$ cat config.mk
export PLATFORM = asap7
export DESIGN_NAME = bcd_field_writer_flat
export DESIGN_NICKNAME = d
export VERILOG_FILES = /design/src/rtl/bcd_field_writer_if.sv /design/src/rtl/bcd_field_writer.sv /design/src/flat_wrapper.sv
export SDC_FILE = /design/constraint.sdc
export NUM_CORES = 1
export LEC_CHECK = 0
export BUFFER_PORTS_ARGS = -buffer_cell BUFx4_ASAP7_75t_R
export CELL_PAD_IN_SITES_DETAIL_PLACEMENT = 0
export CELL_PAD_IN_SITES_GLOBAL_PLACEMENT = 2
export CORE_MARGIN = 2.5
export CORE_UTILIZATION = 40
export CORNER = BC
export DETAILED_ROUTE_END_ITERATION = 8
export MAX_ROUTING_LAYER = M5
export PLACE_DENSITY = 0.95
export SYNTH_ARGS = -nofsm -noshare
export SYNTH_HDL_FRONTEND = slang
export SYNTH_SLANG_ARGS = --single-unit
$ cat constraint.sdc
# times in ps, capacitances in fF
create_clock -name clk -period 587 [get_ports clk]
set_input_delay 117.4 -clock clk [delete_from_list [all_inputs] [get_ports clk]]
set_output_delay 117.4 -clock clk [all_outputs]
set_load 1 [all_outputs]
$ cat src/rtl/bcd_field_writer_if.sv
// Bus bundle for bcd_field_writer: request side, converter side and char RAM write port.
// master = client/environment side, slave = bcd_field_writer.
interface bcd_field_writer_if #(
  parameter int unsigned ADDR_W = 12
);
  logic              req;
  logic [15:0]       value;
  logic [4:0]        row;
  logic [6:0]        col;
  logic              busy;
  logic              done;
  logic              err;
  logic              conv_start;
  logic [15:0]       conv_bin;
  logic              conv_busy;
  logic              conv_done;
  logic [3:0]        conv_d4;
  logic [3:0]        conv_d3;
  logic [3:0]        conv_d2;
  logic [3:0]        conv_d1;
  logic [3:0]        conv_d0;
  logic              wr_en;
  logic [ADDR_W-1:0] wr_addr;
  logic [7:0]        wr_data;

  modport master (
    output req, value, row, col, conv_busy, conv_done,
    output conv_d4, conv_d3, conv_d2, conv_d1, conv_d0,
    input  busy, done, err, conv_start, conv_bin, wr_en, wr_addr, wr_data
  );

  modport slave (
    input  req, value, row, col, conv_busy, conv_done,
    input  conv_d4, conv_d3, conv_d2, conv_d1, conv_d0,
    output busy, done, err, conv_start, conv_bin, wr_en, wr_addr, wr_data
  );
endinterface

$ cat src/rtl/bcd_field_writer.sv
// Converts a 16-bit value via the external double-dabble block and writes the five
// digits as ASCII into the text char RAM at (row, col), most significant digit first.
// Optional: define BCD_FIELD_BLANK_EN to blank leading zeros (d4..d1) as spaces.
module bcd_field_writer #(
  parameter int unsigned COLS    = 80,
  parameter int unsigned ROWS    = 30,
  parameter int unsigned ADDR_W  = 12,
  parameter int unsigned TIMEOUT = 64
) (
  input logic               clk,
  input logic               rst_n,
  bcd_field_writer_if.slave bus
);

  localparam int unsigned WdW = $clog2(TIMEOUT + 1);

  typedef enum logic [2:0] {StIdle, StKick, StWait, StWrite, StFin} state_e;

  state_e            state_q, state_d;
  logic              busy_q, busy_d, done_q, done_d, err_q, err_d;
  logic              start_q, start_d, wr_en_q, wr_en_d;
  logic [15:0]       bin_q, bin_d;
  logic [4:0]        row_q, row_d;
  logic [6:0]        col_q, col_d;
  logic [ADDR_W-1:0] addr_q, addr_d;
  logic [7:0]        data_q, data_d;
  logic [WdW-1:0]    wd_q, wd_d;
  logic [2:0]        slot_q, slot_d;
  logic [4:0][3:0]   dig_q, dig_d;

  logic              emit;
  logic [2:0]        emit_slot;
  logic [3:0]        cur_digit;
  logic [ADDR_W-1:0] base;
  logic [7:0]        col_i;
  logic              in_row;
  logic [7:0]        char_val;

  // Slot 0 goes out in the conv_done cycle straight from the converter digits.
  assign emit_slot = (state_q == StWait) ? 3'd0 : slot_q;
  assign cur_digit = (state_q == StWait) ? bus.conv_d4 :
                     (slot_q < 3'd5)     ? dig_q[slot_q] : 4'd0;
  assign base      = ADDR_W'(row_q) * ADDR_W'(COLS) + ADDR_W'(col_q);
  assign col_i     = {1'b0, col_q} + {5'd0, emit_slot};
  // Slots past the row end are clipped, not wrapped.
  assign in_row    = 32'(col_i) < COLS;

`ifdef BCD_FIELD_BLANK_EN
  logic lead_q, lead_d, blank;

  // Leading-zero run persists only while every digit so far is zero; units never blank.
  always_comb begin
    blank    = ((state_q == StWait) || lead_q) && (cur_digit == 4'd0) && (emit_slot != 3'd4);
    lead_d   = emit ? blank : lead_q;
    char_val = blank ? 8'h20 : (8'h30 + {4'h0, cur_digit});
  end

  // Leading-zero tracking register.
  always_ff @(posedge clk or negedge rst_n) begin
    if (!rst_n) lead_q <= 1'b0;
    else        lead_q <= lead_d;
  end
`else
  assign char_val = 8'h30 + {4'h0, cur_digit};
`endif

  // Next-state and registered-output logic.
  always_comb begin
    state_d = state_q;
    busy_d  = busy_q;
    done_d  = 1'b0;
    err_d   = 1'b0;
    start_d = 1'b0;
    wr_en_d = 1'b0;
    bin_d   = bin_q;
    row_d   = row_q;
    col_d   = col_q;
    addr_d  = addr_q;
    data_d  = data_q;
    wd_d    = wd_q;
    slot_d  = slot_q;
    dig_d   = dig_q;
    emit    = 1'b0;
    unique case (state_q)
      StIdle: begin
        if (bus.req) begin
          bin_d   = bus.value;
          row_d   = bus.row;
          col_d   = bus.col;
          busy_d  = 1'b1;
          state_d = StKick;
        end
      end
      StKick: begin
        if (32'(row_q) >= ROWS) begin
          done_d  = 1'b1;
          err_d   = 1'b1;
          busy_d  = 1'b0;
          state_d = StFin;
        end else if (!bus.conv_busy) begin
          start_d = 1'b1;
          wd_d    = '0;
          state_d = StWait;
        end
      end
      StWait: begin
        // conv_done takes priority over an expiring watchdog.
        if (bus.conv_done) begin
          dig_d   = {bus.conv_d0, bus.conv_d1, bus.conv_d2, bus.conv_d3, bus.conv_d4};
          emit    = 1'b1;
          slot_d  = 3'd1;
          state_d = StWrite;
        end else if (32'(wd_q) + 32'd1 >= TIMEOUT) begin
          done_d  = 1'b1;
          err_d   = 1'b1;
          busy_d  = 1'b0;
          state_d = StFin;
        end else begin
          wd_d = wd_q + WdW'(1);
        end
      end
      StWrite: begin
        if (slot_q < 3'd5) begin
          emit   = 1'b1;
          slot_d = slot_q + 3'd1;
        end else begin
          done_d  = 1'b1;
          busy_d  = 1'b0;
          state_d = StFin;
        end
      end
      StFin:   state_d = StIdle;
      default: state_d = StIdle;
    endcase
    if (emit) begin
      wr_en_d = in_row;
      addr_d  = base + ADDR_W'(emit_slot);
      data_d  = char_val;
    end
  end

  // State and datapath registers.
  always_ff @(posedge clk or negedge rst_n) begin
    if (!rst_n) begin
      state_q <= StIdle;
      busy_q  <= 1'b0;
      done_q  <= 1'b0;
      err_q   <= 1'b0;
      start_q <= 1'b0;
      wr_en_q <= 1'b0;
      bin_q   <= '0;
      row_q   <= '0;
      col_q   <= '0;
      addr_q  <= '0;
      data_q  <= '0;
      wd_q    <= '0;
      slot_q  <= '0;
      dig_q   <= '0;
    end else begin
      state_q <= state_d;
      busy_q  <= busy_d;
      done_q  <= done_d;
      err_q   <= err_d;
      start_q <= start_d;
      wr_en_q <= wr_en_d;
      bin_q   <= bin_d;
      row_q   <= row_d;
      col_q   <= col_d;
      addr_q  <= addr_d;
      data_q  <= data_d;
      wd_q    <= wd_d;
      slot_q  <= slot_d;
      dig_q   <= dig_d;
    end
  end

  assign bus.busy       = busy_q;
  assign bus.done       = done_q;
  assign bus.err        = err_q;
  assign bus.conv_start = start_q;
  assign bus.conv_bin   = bin_q;
  assign bus.wr_en      = wr_en_q;
  assign bus.wr_addr    = addr_q;
  assign bus.wr_data    = data_q;

endmodule

$ cat src/flat_wrapper.sv
// flat-port wrapper written by rule: the top's interface ports become plain ports
module bcd_field_writer_flat 
#(
  parameter int unsigned COLS    = 80,
  parameter int unsigned ROWS    = 30,
  parameter int unsigned ADDR_W  = 12,
  parameter int unsigned TIMEOUT = 64
)
  (clk, rst_n, bus_req, bus_value, bus_row, bus_col, bus_conv_busy, bus_conv_done, bus_conv_d4, bus_conv_d3, bus_conv_d2, bus_conv_d1, bus_conv_d0, bus_busy, bus_done, bus_err, bus_conv_start, bus_conv_bin, bus_wr_en, bus_wr_addr, bus_wr_data);
  bcd_field_writer_if #(.ADDR_W(ADDR_W)) bus_i ();
  input logic clk;
  input logic rst_n;
  input wire logic [$bits(bus_i.req)-1:0] bus_req;
  input wire logic [$bits(bus_i.value)-1:0] bus_value;
  input wire logic [$bits(bus_i.row)-1:0] bus_row;
  input wire logic [$bits(bus_i.col)-1:0] bus_col;
  input wire logic [$bits(bus_i.conv_busy)-1:0] bus_conv_busy;
  input wire logic [$bits(bus_i.conv_done)-1:0] bus_conv_done;
  input wire logic [$bits(bus_i.conv_d4)-1:0] bus_conv_d4;
  input wire logic [$bits(bus_i.conv_d3)-1:0] bus_conv_d3;
  input wire logic [$bits(bus_i.conv_d2)-1:0] bus_conv_d2;
  input wire logic [$bits(bus_i.conv_d1)-1:0] bus_conv_d1;
  input wire logic [$bits(bus_i.conv_d0)-1:0] bus_conv_d0;
  output wire logic [$bits(bus_i.busy)-1:0] bus_busy;
  output wire logic [$bits(bus_i.done)-1:0] bus_done;
  output wire logic [$bits(bus_i.err)-1:0] bus_err;
  output wire logic [$bits(bus_i.conv_start)-1:0] bus_conv_start;
  output wire logic [$bits(bus_i.conv_bin)-1:0] bus_conv_bin;
  output wire logic [$bits(bus_i.wr_en)-1:0] bus_wr_en;
  output wire logic [$bits(bus_i.wr_addr)-1:0] bus_wr_addr;
  output wire logic [$bits(bus_i.wr_data)-1:0] bus_wr_data;
  assign bus_i.req = bus_req;
  assign bus_i.value = bus_value;
  assign bus_i.row = bus_row;
  assign bus_i.col = bus_col;
  assign bus_i.conv_busy = bus_conv_busy;
  assign bus_i.conv_done = bus_conv_done;
  assign bus_i.conv_d4 = bus_conv_d4;
  assign bus_i.conv_d3 = bus_conv_d3;
  assign bus_i.conv_d2 = bus_conv_d2;
  assign bus_i.conv_d1 = bus_conv_d1;
  assign bus_i.conv_d0 = bus_conv_d0;
  assign bus_busy = bus_i.busy;
  assign bus_done = bus_i.done;
  assign bus_err = bus_i.err;
  assign bus_conv_start = bus_i.conv_start;
  assign bus_conv_bin = bus_i.conv_bin;
  assign bus_wr_en = bus_i.wr_en;
  assign bus_wr_addr = bus_i.wr_addr;
  assign bus_wr_data = bus_i.wr_data;
  bcd_field_writer #(.COLS(COLS), .ROWS(ROWS), .ADDR_W(ADDR_W), .TIMEOUT(TIMEOUT)) u_core (.clk(clk), .rst_n(rst_n), .bus(bus_i));
endmodule
=== Yosys cells after proc, flatten, opt, wreduce, memory -nomap -nowiden ===
Cells that the tools add are included.

* Output and inout port bits: 41
* Input port bits: 53
* Logic and storage cells: 95
* Register bits: 86

* Add/subtract/negate cells: 7
* $mul: 1
* $lt $le $gt $ge: 5
* Equality and inequality tests: 15
* Mux-type cells: 39
* Reduce and logical (&&, ||, !) cells: 10

{| class="wikitable"
|+ Operator list
! operator !! number
|-
| $ge 32x7->1 const B || 1
|-
| $mux 7 || 4
|-
| $mux 3 || 9
|-
| $ne 2x2->1 const B || 8
|-
| $mux 1 || 15
|-
| $pmux 7 s2 || 1
|-
| $add 12x3->12 || 1
|-
| $add 12x7->12 || 1
|-
| $bmux 4 s3 || 1
|-
| $mux 4 || 3
|-
| $pmux 3 s4 || 1
|-
| $add 7x1->8 const B || 1
|-
| $add 7x3->8 || 1
|-
| $lt 8x7->1 const B || 1
|-
| $mul 5x3->8 const B || 1
|-
| $add 6x4->7 const A || 1
|-
| $add 7x1->7 const B || 1
|-
| $eq 3x2->1 const B || 2
|-
| $pmux 3 s2 || 1
|-
| $reduce_and 6->1 || 1
|-
| $ge 5x5->1 const B || 1
|-
| $reduce_and 5->1 || 1
|-
| $lt 3x4->1 const B || 1
|-
| $ne 2x1->1 const B || 2
|-
| 14 further kinds || 17
|}

=== Longest topological paths before layout ===
Gate-level depths: netlist (run 1).

* Depth in word-level cells: 5
* Mapped depth: 10
* Mapped depth without buffers: 9

=== Worst setup path after synthesis (run 1) ===
OpenSTA, ideal clock, no wires.

* Path kind: reg2reg
* Start point: reg u_core.state_q[0]
* End point: reg u_core.addr_q[6], in the netlist u_core.bus.wr_addr[6]
* Path slack: 326.0 ps
* Cell stages (with the launch flop): 11
* Setup time: 14.7 ps
* Buffers on the path: 2
* Data required time: 572.3 ps
* Arrival: 246.3 ps
* Clock period less this slack: 261.0 ps
* Path through: DFFASRHQNx1 BUFx2 AND2x4 AND2x2 BUFx2 NOR2x1 FAx1 MAJx2 OA211x2 XOR2x2 AO21x1

* Cells in the longest elaborated chain, start to end: 3
* Elaborated cells between the ends (all ways): 5
* Classes of those cells: 1 x add/sub; 2 x eq/ne; 2 x mux

{| class="wikitable"
|+ Ends and longest elaborated chain
! item !! line !! RTL
|-
| start: declaration || bcd_field_writer.sv:19 || <nowiki>state_e state_q, state_d;</nowiki>
|-
| start signal: assignment || bcd_field_writer.sv:145 || <nowiki>state_q <= StIdle;</nowiki>
|-
| start signal: assignment || bcd_field_writer.sv:160 || <nowiki>state_q <= state_d;</nowiki>
|-
| $eq 3x2->1 || bcd_field_writer.sv:40, bcd_field_writer.sv:84 ||
|-
| $mux 3 || bcd_field_writer.sv:40 || <nowiki>assign emit_slot = (state_q == StWait) ? 3'd0 : slot_q;</nowiki>
|-
| $add 12x3->12 || bcd_field_writer.sv:137 || <nowiki>addr_d = base + ADDR_W'(emit_slot);</nowiki>
|-
| end signal: assignment || bcd_field_writer.sv:169 || <nowiki>addr_q <= addr_d;</nowiki>
|-
| end: declaration || bcd_field_writer.sv:25 || <nowiki>logic [ADDR_W-1:0] addr_q, addr_d;</nowiki>
|}

Parallel ways exist; a longest one is shown, timed or not.
A chain may end at the register's enable or synchronous reset.

=== Final worst setup path (run 1) ===
* Start point: reg u_core.state_q[1]
* End point: reg u_core.addr_q[6], in the netlist u_core.bus.wr_addr[6]

Same word-level chain as after synthesis.

==> summary.md, run 1 <==
| Metric | Value |
|---|---|
| Num CTS Buffers | `9` |
| Final min period | `287 ps` |
| Unrepaired setup endpoints after global routing | `no` |
| Initial Utilization | `0.414` |
| Crit-path max FO | `14` |
| CTS tree | `built` |
| Power Total | `1.29 mW` |
| First-pass GRT wire length | `2210 µm` |
| LEAKAGE | `40.1 nW` |
| H-tree levels | `3` |
| Vias per Instance | `6.29` |
| Die H | `17.8 µm` |
| Worst Clk Skew | `2.61 ps` |
| R2R cell count | `8` |
| DR pass1 iterations | `4` |
| Antenna violation net count after detailed routing | `0` |
| DP Area | `78.7 µm²` |
| Sink Count | `83` |
| Final instance area | `80.0 µm²` |
| Io pins | `94` |
| Ys async rst share | `1.00` |
| 1st-iter DRT viols | `99` |
| Largest family of logic cells by synthesized area | `simple AND/OR/NAND/NOR gates` |
| Routability cong. | `0.584` |
| Tcrit/Tclk final | `0.489` |
| Worst path cell trace | `INVx1, AND2x2, NOR2x1, FAx1, MAJx2, OA211x2, XOR2x2, AO21x1` |
| Clock buffer depth | `2` |
| Routed wire length | `1410 µm` |
| Hold Path Cell Cnt | `1` |
| CP endpoint kind | `flop` |
| Mapped cell area | `65.5 µm²` |
| Slew @ Worst Pin | `226 ps` |
| Simple-gate share of the synthesized area | `0.190` |
| Syn. warnings | `1` |
| Final setup violation count | `0` |
| Hold slack final | `38.8 ps` |
| Total gr overflow | `0` |
| Most used flip-flop cell after synthesis | `DFFASRHQNx1` |
| VDD IR max | `3.04 mV` |
| Vias in the first global route | `4246` |
| Pwr Density | `16200 mW/mm²` |
| Hold/Removal Path Class | `flop to flop` |
| Most common cell in the netlist | `DFFASRHQNx1` |
| FF-to-FF setup slack | `300 ps` |
| Xor-xnor portion of the synthesized cell area | `0.0494` |
| Synth Area per Inst | `0.141 µm²` |
| Status | `finished clean` |
| CORE AREA | `158 µm²` |
| Commonest cells in the netlist | `83 x DFFASRHQNx1, 82 x AO21x1, 61 x INVx1` |
| Share of cells above drive strength 1 | `0.322` |
| Diode count | `0` |
| Seq cells post-synth | `83` |
| Setup_tns | `0 ps` |
| Final net count | `675` |
| Synthesis-to-finish area growth | `22.1%` |
| Adder-Cell Fraction of Synth Area | `0.0122` |
| Cells after synthesis | `465` |
| Critical path class | `flop to flop` |
| Post-CTS Hold Fix Bufs | `0` |
| CP Launch Type | `flop` |
| Tot GR Track Use | `0.0698` |
| Worst r2r dst | `u_core.bus.wr_addr[6]` |
| Synth top area cells | `DFFASRHQNx1 48%, AO21x1 11%, NOR2x1 5.3%, AND2x2 4.1%, INVx1 4.1%` |
| Hold Path End | `u_core.bus.busy` |
| CP max stage delay | `63 ps` |
| Largest net degree at the start of global routing | `84` |
| Die area | `317 µm²` |
| Vias | `4494` |
| Hold Crit Start | `u_core.bus.busy` |
| Post-CTS resize count | `0` |
| Worst-path clk slew | `17 ps` |
| Seq/Total Area, Yosys | `0.480` |
| Slowest cell on crit path | `DFFASRHQNx1` |
| Maximum capacitance violations | `0` |
| Synth top area share | `0.480` |
| Final HPWL DP | `1090 µm` |
| DRC | `0` |
| Final hold vios | `0` |
| Clock Latency Late Sink | `47 ps` |
| Fmax | `3.48 GHz` |
| Avg WL per Cell | `1.97 µm` |
| Root buf cell | `BUFx4` |
| Post-synthesis compound-gate area fraction | `0.188` |
| Row count | `46` |
| Netlist cell types | `36` |
| Pins Over Slew Limit | `0` |
| # Post-CTS Setup Buffers | `0` |
| Die W | `17.8 µm` |
| Largest area contributor in the netlist | `DFFASRHQNx1` |
| Critical Path AT | `321 ps` |
| Reg2reg start | `u_core.state_q[1]` |
| Critical Path RT | `621 ps` |
| Worst rel slew slack | `0.294` |
| Number of port buffers | `91` |
[how the worst max path moves through the flow]
| stage | from | endpoint | slack, ps | cells past startpoint |
|---|---|---|---|---|
| after floorplan | u_core.state_q[0] | u_core.bus.wr_addr[6] | 326 | 10 |
| after global placement | bus_conv_done | u_core.dig_q[0] | 278 | 4 |
| after detailed placement | bus_conv_done | u_core.dig_q[0] | 276 | 4 |
| after CTS | u_core.state_q[1] | u_core.bus.wr_addr[6] | 302 | 8 |
| after global routing | u_core.state_q[1] | u_core.bus.wr_addr[6] | 291 | 8 |
| final | u_core.state_q[1] | u_core.bus.wr_addr[6] | 300 | 8 |
[state kept, by name, indices dropped and copies added, names as in the netlist]
signal	cells
u_core.col_q	7
u_core.slot_q	3
u_core.bus.conv_bin	16
u_core.wd_q	7
u_core.bus.wr_data	5
u_core.dig_q	20
u_core.bus.wr_addr	12
u_core.bus.conv_start	1
u_core.bus.wr_en	1
u_core.bus.err	1
u_core.state_q	3
u_core.bus.busy	1
u_core.row_q	5
u_core.bus.done	1
[placed cells by master (no fill, tap or decap)]
| master | count |
|---|---|
| AO221x2 | 2 |
| OR3x2 | 1 |
| OR2x2 | 14 |
| AND3x1 | 12 |
| MAJx2 | 3 |
| OAI21x1 | 8 |
| OA21x2 | 12 |
| AO21x1 | 82 |
| AO221x1 | 1 |
| OR3x1 | 15 |
| NAND2x1 | 10 |
| INVx1 | 61 |
| TIEHIx1 | 83 |
| OR2x4 | 1 |
| AOI211x1 | 1 |
| OR5x1 | 1 |
| TIELOx1 | 2 |
| AO32x1 | 7 |
| OR4x1 | 4 |
| XNOR2x1 | 2 |
| AND2x2 | 31 |
| XOR2x2 | 6 |
| NOR2x1 | 40 |
| NAND2x2 | 1 |
| AND5x1 | 1 |
| NAND3x1 | 2 |
| BUFx4 | 100 |
| AOI21x1 | 2 |
| OA211x2 | 11 |
| AND2x4 | 1 |
| DFFASRHQNx1 | 83 |
| BUFx8 | 1 |
| BUFx3 | 1 |
| AND4x1 | 3 |
| BUFx2 | 3 |
| FAx1 | 2 |
| XNOR2x2 | 12 |
[layer usage]
layer	vias to the layer above	global-route usage	routed length, µm
M7	-	-	0
M6	0	-	0
M5	0	0.0285	92
M4	61	0.0395	212
M3	249	0.0897	583
M2	2455	0.110	519
M1	1729	-	-
[cells by family (layout without fill, tap and decap cells)]
group / Yosys count / count (layout)
simple gates: 137 / 137
xor+xnor: 20 / 20
flops: 83 / 83
other cells: 2 / 85
fa+ha+maj: 5 / 5
compound gates: 126 / 126
buf+inv: 92 / 166
[where the power goes]
part / internal [mW] / leakage, nW / switching (mW)
clock: 0.0508 / 0.968 / 0.0658
combinational: 0.426 / 29.7 / 0.312
sequential: 0.341 / 9.37 / 0.0992
[final cells by class]
class | instances | area [µm²]
Clock buffer | 13 | 1.31
Sequential cell | 83 | 31.5
Multi-Input combinational cell | 288 | 28.8
Timing Repair Buffer | 92 | 9.37
Inverter | 61 | 2.67
Tap cell | 92 | 2.68
Tie cell | 85 | 3.72
Fill cell | 848 | 78.3
[worst max-delay path: cells and delay by family, from the launching register on]
family / cells / cell delay (ps)
flip-flops: 1 / 63
XOR/XNOR: 1 / 24
buffers and inverters: 1 / 32
adder cells (fa/ha/maj): 2 / 62
AO/OA/AOI/OAI: 2 / 33
AND/OR/NAND/NOR: 2 / 57
[metrics by stage]
| stage | cells | worst slack [ps] | util |
|---|---|---|---|
| 2_1_floorplan | 548 | 326 | - |
| 5_1_grt | 714 | 291 | 0.506 |
| 3_3_place_gp | 701 | 278 | 0.497 |
| 4_1_cts | 714 | 302 | 0.506 |
| 3_5_place_dp | 701 | 276 | 0.497 |
| 6_report | 714 | 300 | 0.506 |
Note: power is estimated with default switching activity, not from simulation.
==> run 2: changes to the inputs <==
- CORE_UTILIZATION: 40 -> 37
- PLACE_DENSITY: 0.95 -> 0.91
- clock period: 587 -> 270 ps (I/O delays scaled with it)
==> run 2 against run 1 <==
Routed wire length grew 2.4%. Clock power increased to 2.6 times the previous value. Register-to-register slack got worse by 280 ps. Critical endpoint is now u_core.bus.wr_addr[10]. Cell area grew 2.4%. Largest power group unchanged.
==> summary.md, run 2 (synthesized netlist as in run 1, its figures left out) <==
| Metric | Value |
|---|---|
| Status | `finished clean` |
| Reg with most FFs | `u_core.dig_q` |
| Post-CTS Hold Fix Bufs | `0 (unchanged)` |
| Largest net degree at the start of global routing | `84 (unchanged)` |
| Vias in the first global route | `4255 (+0.21%)` |
| Worst Clk Skew | `2.96 ps (+0.352 ps)` |
| Vias | `4551 (+1.3%)` |
| Critical Path RT | `304 ps (-317 ps)` |
| Worst-path clk slew | `18 ps (about the same)` |
| Fmax | `3.95 GHz (+14%)` |
| Number of port buffers | `91 (unchanged)` |
| CP endpoint kind | `flop` |
| Reg2reg start | `u_core.row_q[3]` |
| Crit. Startpoint | `u_core.row_q[3]` |
| VDD IR max | `6.08 mV (+100%)` |
| Final hold vios | `0 (unchanged)` |
| First-pass GRT wire length | `2250 µm (+1.8%)` |
| Post-route non-filler standard cell count | `735 (+2.9%)` |
| Sw Share | `0.363 (-0.00519)` |
| CORE AREA | `171 µm² (+8.3%)` |
| Routability cong. | `0.575 (-1.7%)` |
| Clock buffer depth | `2 (unchanged)` |
| 1st-iter DRT viols | `119 (+20%)` |
| Sequential Area | `31.5 µm² (unchanged)` |
| Die area | `335 µm² (+5.8%)` |
| Initial Utilization | `0.382 (-0.0318)` |
| Tot GR Track Use | `0.0682 (-0.00164)` |
| Pwr Density | `35500 mW/mm² (+120%)` |
| Power share of the combinational group | `0.594 (+0.024)` |
| M2 WL | `531 µm (+2.3%)` |
| Clk pwr share | `0.104 (+0.014)` |
| Critical Path AT | `287 ps (-34 ps)` |
| Max FFs per register | `20 (unchanged)` |
| Most frequent cells in the layout | `100 x BUFx4, 83 x DFFASRHQNx1, 83 x TIEHIx1` |
| Maximum capacitance violations | `0 (unchanged)` |
| CP Launch Type | `flop` |
| Antenna violation net count after detailed routing | `0 (unchanged)` |
| CTS tree | `built` |
| Commonest non-fill, non-tap cell in the layout | `BUFx4` |
| R2R cell count | `9 (+1)` |
| Final setup violation count | `0 (unchanged)` |
| Root buf cell | `BUFx4` |
| FF-to-FF setup slack | `17 ps (-283 ps)` |
| Unrepaired setup endpoints after global routing | `no` |
| Post-placement cell count | `721 (+2.9%)` |
| Final HPWL DP | `1160 µm (+6.1%)` |
| M3 wire len | `621 µm (+6.5%)` |
| Critical path class | `flop to flop` |
| Worst rel slew slack | `0.379 (+0.0853)` |
| Crit-path max FO | `2 (-12)` |
| Die H | `18.3 µm (+2.9%)` |
| LEAKAGE | `41.8 nW (+4.3%)` |
| Sequential Power Share | `0.302 (-0.038)` |
| Post-placement setup slack | `20.5 ps (-255 ps)` |
| Io pins | `94 (unchanged)` |
| Total gr overflow | `0 (unchanged)` |
| Filler instances | `931 (+9.8%)` |
| Routed wire length | `1440 µm (+2.4%)` |
| Vias per Instance | `6.19 (-1.6%)` |
| Setup_tns | `0 ps (unchanged)` |
| Pins Over Slew Limit | `0 (unchanged)` |
| Sw power | `1.06 mW (+120%)` |
| # Post-CTS Setup Buffers | `0 (unchanged)` |
| Share of cells above drive strength 1 | `0.340 (+0.0180)` |
| Hold/Removal Path Class | `input port to async pin` |
| DRC | `0 (unchanged)` |
| M4 wire length | `216 µm (+1.9%)` |
| Final net count | `691 (+2.4%)` |
| H-tree levels | `3 (unchanged)` |
| Final min period | `253 ps (-34.2 ps)` |
| Multi-input gate area | `28.8 µm² (unchanged)` |
| Row count | `48 (+4.3%)` |
| Final WS setup | `17.0 ps (-283 ps)` |
| Clock Latency Late Sink | `48 ps (about the same)` |
| Sink Count | `83 (unchanged)` |
| Slew @ Worst Pin | `199 ps (-27.3 ps)` |
| Num CTS Buffers | `9 (unchanged)` |
| Int Pwr | `1.85 mW (+130%)` |
| Worst r2r dst | `u_core.bus.wr_addr[10]` |
| Tcrit/Tclk final | `0.937 (+0.448)` |
| DR pass1 iterations | `4 (unchanged)` |
| Diode count | `0 (unchanged)` |
| Avg WL per Cell | `1.96 µm (-0.51%)` |
| Post-CTS resize count | `0 (unchanged)` |
| Synthesis-to-finish area growth | `25.0%` |
| Die W | `18.3 µm (+2.9%)` |
run 2: cell types whose count changed in the layout (fill, tap and decap cells not counted), sizes merged:
cell	previous run	this run
INV	61	62
BUF	105	121
run 2: power by group through the flow:
stage               Sequential [mW]  Clock (mW)  Combinational, mW
global route                  0.893       0.320               1.81
floorplan                     0.863           0               1.44
detailed placement            0.894           0               1.74
CTS                           0.882       0.307               1.74
global placement              0.890           0               1.72
finish                        0.880       0.302               1.73
run 2: how the worst max path moves through the flow:
stage	end	slack, ps	depth (start not counted)
final	u_core.bus.wr_addr[10]	17	9
after CTS	u_core.bus.wr_addr[10]	16	9
after global routing	u_core.bus.wr_addr[10]	10	9
after floorplan	u_core.bus.wr_addr[6]	9	10
after detailed placement	u_core.bus.wr_addr[10]	20	9
after global placement	u_core.bus.wr_addr[10]	23	9
run 2: critical path: stages, from the launching register on:
cell	delay [ps]
DFFASRHQNx1	47
XNOR2x2	29
OR2x2	19
FAx1	18
XNOR2x2	25
XNOR2x2	26
OR3x1	19
OR3x1	27
XNOR2x1	11
OA21x2	16
run 2: routing by layer:
metal	track usage	vias to the layer above	share of wire
M3	0.0894	224	0.43
M2	0.107	2502	0.37
M6	-	0	0
M1	-	1763	-
M4	0.0418	62	0.15
M7	-	-	0
M5	0.0218	0	0.050
run 2: cell type report:
cell class	instances	area share
inverters	61	0.0326
multi-input cells	288	0.351
clock buffers	13	0.0199
tie cells	85	0.0454
clock inverters	1	0.000890
well taps	96	0.0342
flip-flops and latches	83	0.384
repair buffers	108	0.132
run 2: stage by stage:
step,area [µm²],power (mW),utilization,hold slack (ps)
after detailed placement,80.2,2.63,0.468,38.8
final,81.9,2.91,0.478,21.5
after global placement,80.2,2.61,0.468,38.5
after global routing,81.9,3.02,0.478,18.6
after floorplan,69.2,2.30,-,37.1
after CTS,81.9,2.93,0.478,20.6
==> run 3: changes to the inputs <==
- ABC_AREA: not set -> 1
- CORE_UTILIZATION: 37 -> 40
- PLACE_DENSITY: 0.91 -> 0.95
- clock period: 270 -> 325 ps (I/O delays scaled with it)
==> run 3 against run 2 <==
Power down 16%. Sequential share of layout area up 0.055 points. Flip-flop and latch count unchanged. Clock-buffer cell count unchanged. Synthesized cell count up 3.2%. Critical path type unchanged. Critical endpoint is now u_core.bus.wr_addr[8]. Largest power group unchanged.
==> summary.md, run 3 <==
| Metric | Value |
|---|---|
| Status | `finished clean` |
| Cells after synthesis | `480 (+3.2%)` |
| Worst rel slew slack | `0.452 (+0.0728)` |
| Pwr Density | `29900 mW/mm² (-16%)` |
| CTS tree | `built` |
| Num CTS Buffers | `9 (unchanged)` |
| Synth top area share | `0.475 (-0.00549)` |
| Seq cells post-synth | `83 (unchanged)` |
| CP endpoint kind | `flop` |
| Sequential Power Share | `0.309 (+0.007)` |
| Commonest non-fill, non-tap cell in the layout | `BUFx4` |
| Final min period | `257 ps (+4.39 ps)` |
| Highest metal used | `M5` |
| Synthesis-to-finish area growth | `23.4%` |
| R2R cell count | `12 (+3)` |
| Post-CTS Hold Fix Bufs | `0 (unchanged)` |
| Worst Clk Skew | `2.98 ps (+0.0226 ps)` |
| Critical Path RT | `359 ps (+56 ps)` |
| Commonest cells in the netlist | `84 x AO21x1, 83 x DFFASRHQNx1, 68 x INVx1` |
| Pins Over Slew Limit | `0 (unchanged)` |
| Crit-path max FO | `11 (+9)` |
| Seq/Total Area, Yosys | `0.475 (-0.00549)` |
| Clock Latency Late Sink | `49 ps (about the same)` |
| Final WS setup | `67.6 ps (+50.6 ps)` |
| Hold slack final | `32.5 ps (+11.0 ps)` |
| Critical Path AT | `292 ps (+5 ps)` |
| DR pass1 iterations | `3 (-1)` |
| Largest area contributor in the netlist | `DFFASRHQNx1` |
| Most used flip-flop cell after synthesis | `DFFASRHQNx1` |
| Clock buffer depth | `2 (unchanged)` |
| Critical path class | `flop to flop` |
| Worst r2r dst | `u_core.bus.wr_addr[8]` |
| Number of port buffers | `91 (unchanged)` |
| Syn. warnings | `1 (unchanged)` |
| Most frequent cells in the layout | `100 x BUFx4, 84 x AO21x1, 83 x DFFASRHQNx1, 83 x TIEHIx1, 68 x INVx1` |
| Tcrit/Tclk final | `0.792 (-0.145)` |
| Most common cell in the netlist | `AO21x1` |
| FF-to-FF setup slack | `68 ps (+51 ps)` |
| Final HPWL DP | `1120 µm (-3.2%)` |
| Reg2reg start | `u_core.slot_q[0]` |
| Die W | `17.9 µm (-2.4%)` |
| Filler instances | `862 (-7.4%)` |
| Total gr overflow | `0 (unchanged)` |
| Diode count | `0 (unchanged)` |
| M3 wire len | `637 µm (+2.6%)` |
| LEAKAGE | `40.3 nW (-3.7%)` |
| Max FFs per register | `20 (unchanged)` |
| Initial Utilization | `0.417 (+0.0349)` |
| Power Total | `2.45 mW (-16%)` |
| Hold Crit Start | `bus_conv_d3[0]` |
| Routability cong. | `0.585 (+1.8%)` |
| H-tree levels | `3 (unchanged)` |
| Netlist cell types | `36 (unchanged)` |
| Final net count | `700 (+1.3%)` |
| Clk pwr share | `0.098 (-0.006)` |
| Unrepaired setup endpoints after global routing | `no` |
| DRC | `0 (unchanged)` |
| Slew @ Worst Pin | `175 ps (-23.3 ps)` |
| Sink Count | `83 (unchanged)` |
| Post-CTS resize count | `0 (unchanged)` |
| Die H | `17.9 µm (-2.4%)` |
| Die area | `319 µm² (-4.7%)` |
| Avg WL per Cell | `1.93 µm (-1.8%)` |
| First-pass GRT wire length | `2260 µm (+0.44%)` |
| Routed wire length | `1430 µm (-0.83%)` |
| Synth top area cells | `DFFASRHQNx1 47%, AO21x1 11%, NOR2x1 6.6%, AND3x1 4.8%, INVx1 4.5%` |
| Antenna violation net count after detailed routing | `0 (unchanged)` |
| M4 wire length | `189 µm (-13%)` |
| CP Launch Type | `flop` |
| Largest net degree at the start of global routing | `84 (unchanged)` |
| Vias per Instance | `6.12 (-1.2%)` |
| Row count | `46 (-4.2%)` |
| Post-placement setup slack | `73.3 ps (+52.9 ps)` |
| Synth Area per Inst | `0.138 µm² (-2.0%)` |
| Reg with most FFs | `u_core.dig_q` |
| # Post-CTS Setup Buffers | `0 (unchanged)` |
| Multi-input gate area | `29.4 µm² (+2.2%)` |
| CORE AREA | `159 µm² (-7.3%)` |
| Fmax | `3.89 GHz (-1.7%)` |
| Int Pwr | `1.44 mW (-22%)` |
| 1st-iter DRT viols | `131 (+10%)` |
| Ys async rst share | `1.00 (unchanged)` |
| Power share of the combinational group | `0.592 (-0.002)` |
| Maximum capacitance violations | `0 (unchanged)` |
| Setup_tns | `0 ps (unchanged)` |
| Hold/Removal Path Class | `input port to flop` |
| Mapped cell area | `66.3 µm² (+1.2%)` |
| Share of cells above drive strength 1 | `0.265 (-0.0750)` |
| Hold Path End | `u_core.dig_q[4]` |
| Vias in the first global route | `4393 (+3.2%)` |
| Vias | `4539 (-0.26%)` |
| VDD IR max | `5.96 mV (-1.9%)` |
| Final setup violation count | `0 (unchanged)` |
| Sequential Area | `31.5 µm² (unchanged)` |
| Tot GR Track Use | `0.0714 (+0.00319)` |
| DP Area | `80.2 µm² (about the same)` |
| Io pins | `94 (unchanged)` |
| Sw Share | `0.413 (+0.0493)` |
| Final hold vios | `0 (unchanged)` |
| Final instance area | `81.8 µm² (-0.14%)` |
| Hold Path Cell Cnt | `2` |
| Sw power | `1.01 mW (-4.5%)` |
| Root buf cell | `BUFx4` |
| Worst-path clk slew | `20 ps (+2 ps)` |
| M2 WL | `534 µm (+0.56%)` |
-- run 3: power groups by stage --
stage / Sequential [mW] / Clock, mW / Combinational, mW
after floorplan: 0.737 / 0 / 1.24
after global placement: 0.768 / 0 / 1.44
after detailed placement: 0.769 / 0 / 1.46
after CTS: 0.759 / 0.243 / 1.46
after global routing: 0.769 / 0.254 / 1.53
final: 0.757 / 0.240 / 1.45
-- run 3: layout make-up --
| class | instances | area share |
|---|---|---|
| inverters | 72 | 0.0396 |
| clock inverters | 3 | 0.00321 |
| flip-flops and latches | 83 | 0.385 |
| tie cells | 85 | 0.0454 |
| multi-input cells | 299 | 0.360 |
| repair buffers | 95 | 0.118 |
| clock buffers | 13 | 0.0168 |
| well taps | 92 | 0.0328 |
-- run 3: logic make-up after synthesis --
kind of cell               synth area share
xor gates and xnor gates             0.0297
adders and majority gates           0.00814
DFF                                   0.475
and+or+nand+nor                       0.203
AOI/OAI and AO/OA                     0.203
buffers and inverters                0.0801
other                               0.00132
-- run 3: per-layer routing --
layer  up-vias  track usage
M7           -            -
M6           0            -
M5           0       0.0180
M4          58       0.0416
M3         201       0.0981
M2        2504        0.113
M1        1776            -
-- run 3: stage by stage --
stage / cells / util
finish: 742 / 0.515
global route: 742 / 0.515
global placement: 726 / 0.504
floorplan: 563 / -
detailed placement: 726 / 0.504
CTS: 742 / 0.515
-- run 3: worst max path at each step --
| stage | cells after the start | to | start | slack (ps) |
|---|---|---|---|---|
| global placement | 12 | u_core.bus.wr_addr[8] | u_core.slot_q[0] | 78 |
| CTS | 12 | u_core.bus.wr_addr[8] | u_core.slot_q[0] | 70 |
| global route | 12 | u_core.bus.wr_addr[8] | u_core.slot_q[0] | 54 |
| detailed placement | 12 | u_core.bus.wr_addr[8] | u_core.slot_q[0] | 73 |
| finish | 12 | u_core.bus.wr_addr[8] | u_core.slot_q[0] | 68 |
| floorplan | 10 | u_core.bus.wr_addr[6] | u_core.state_q[2] | 112 |
-- run 3: critical path, stage by stage, from the launching register on --
cell,delay (ps)
DFFASRHQNx1,40
BUFx3,21
INVx1,33
OAI21x1,28
NOR2x2,17
AOI21x1,10
OAI21x1,21
NAND2x2,13
NAND2x2,17
NAND2x2,10
NOR2x1,9
OAI21x1,11
NAND2x2,9
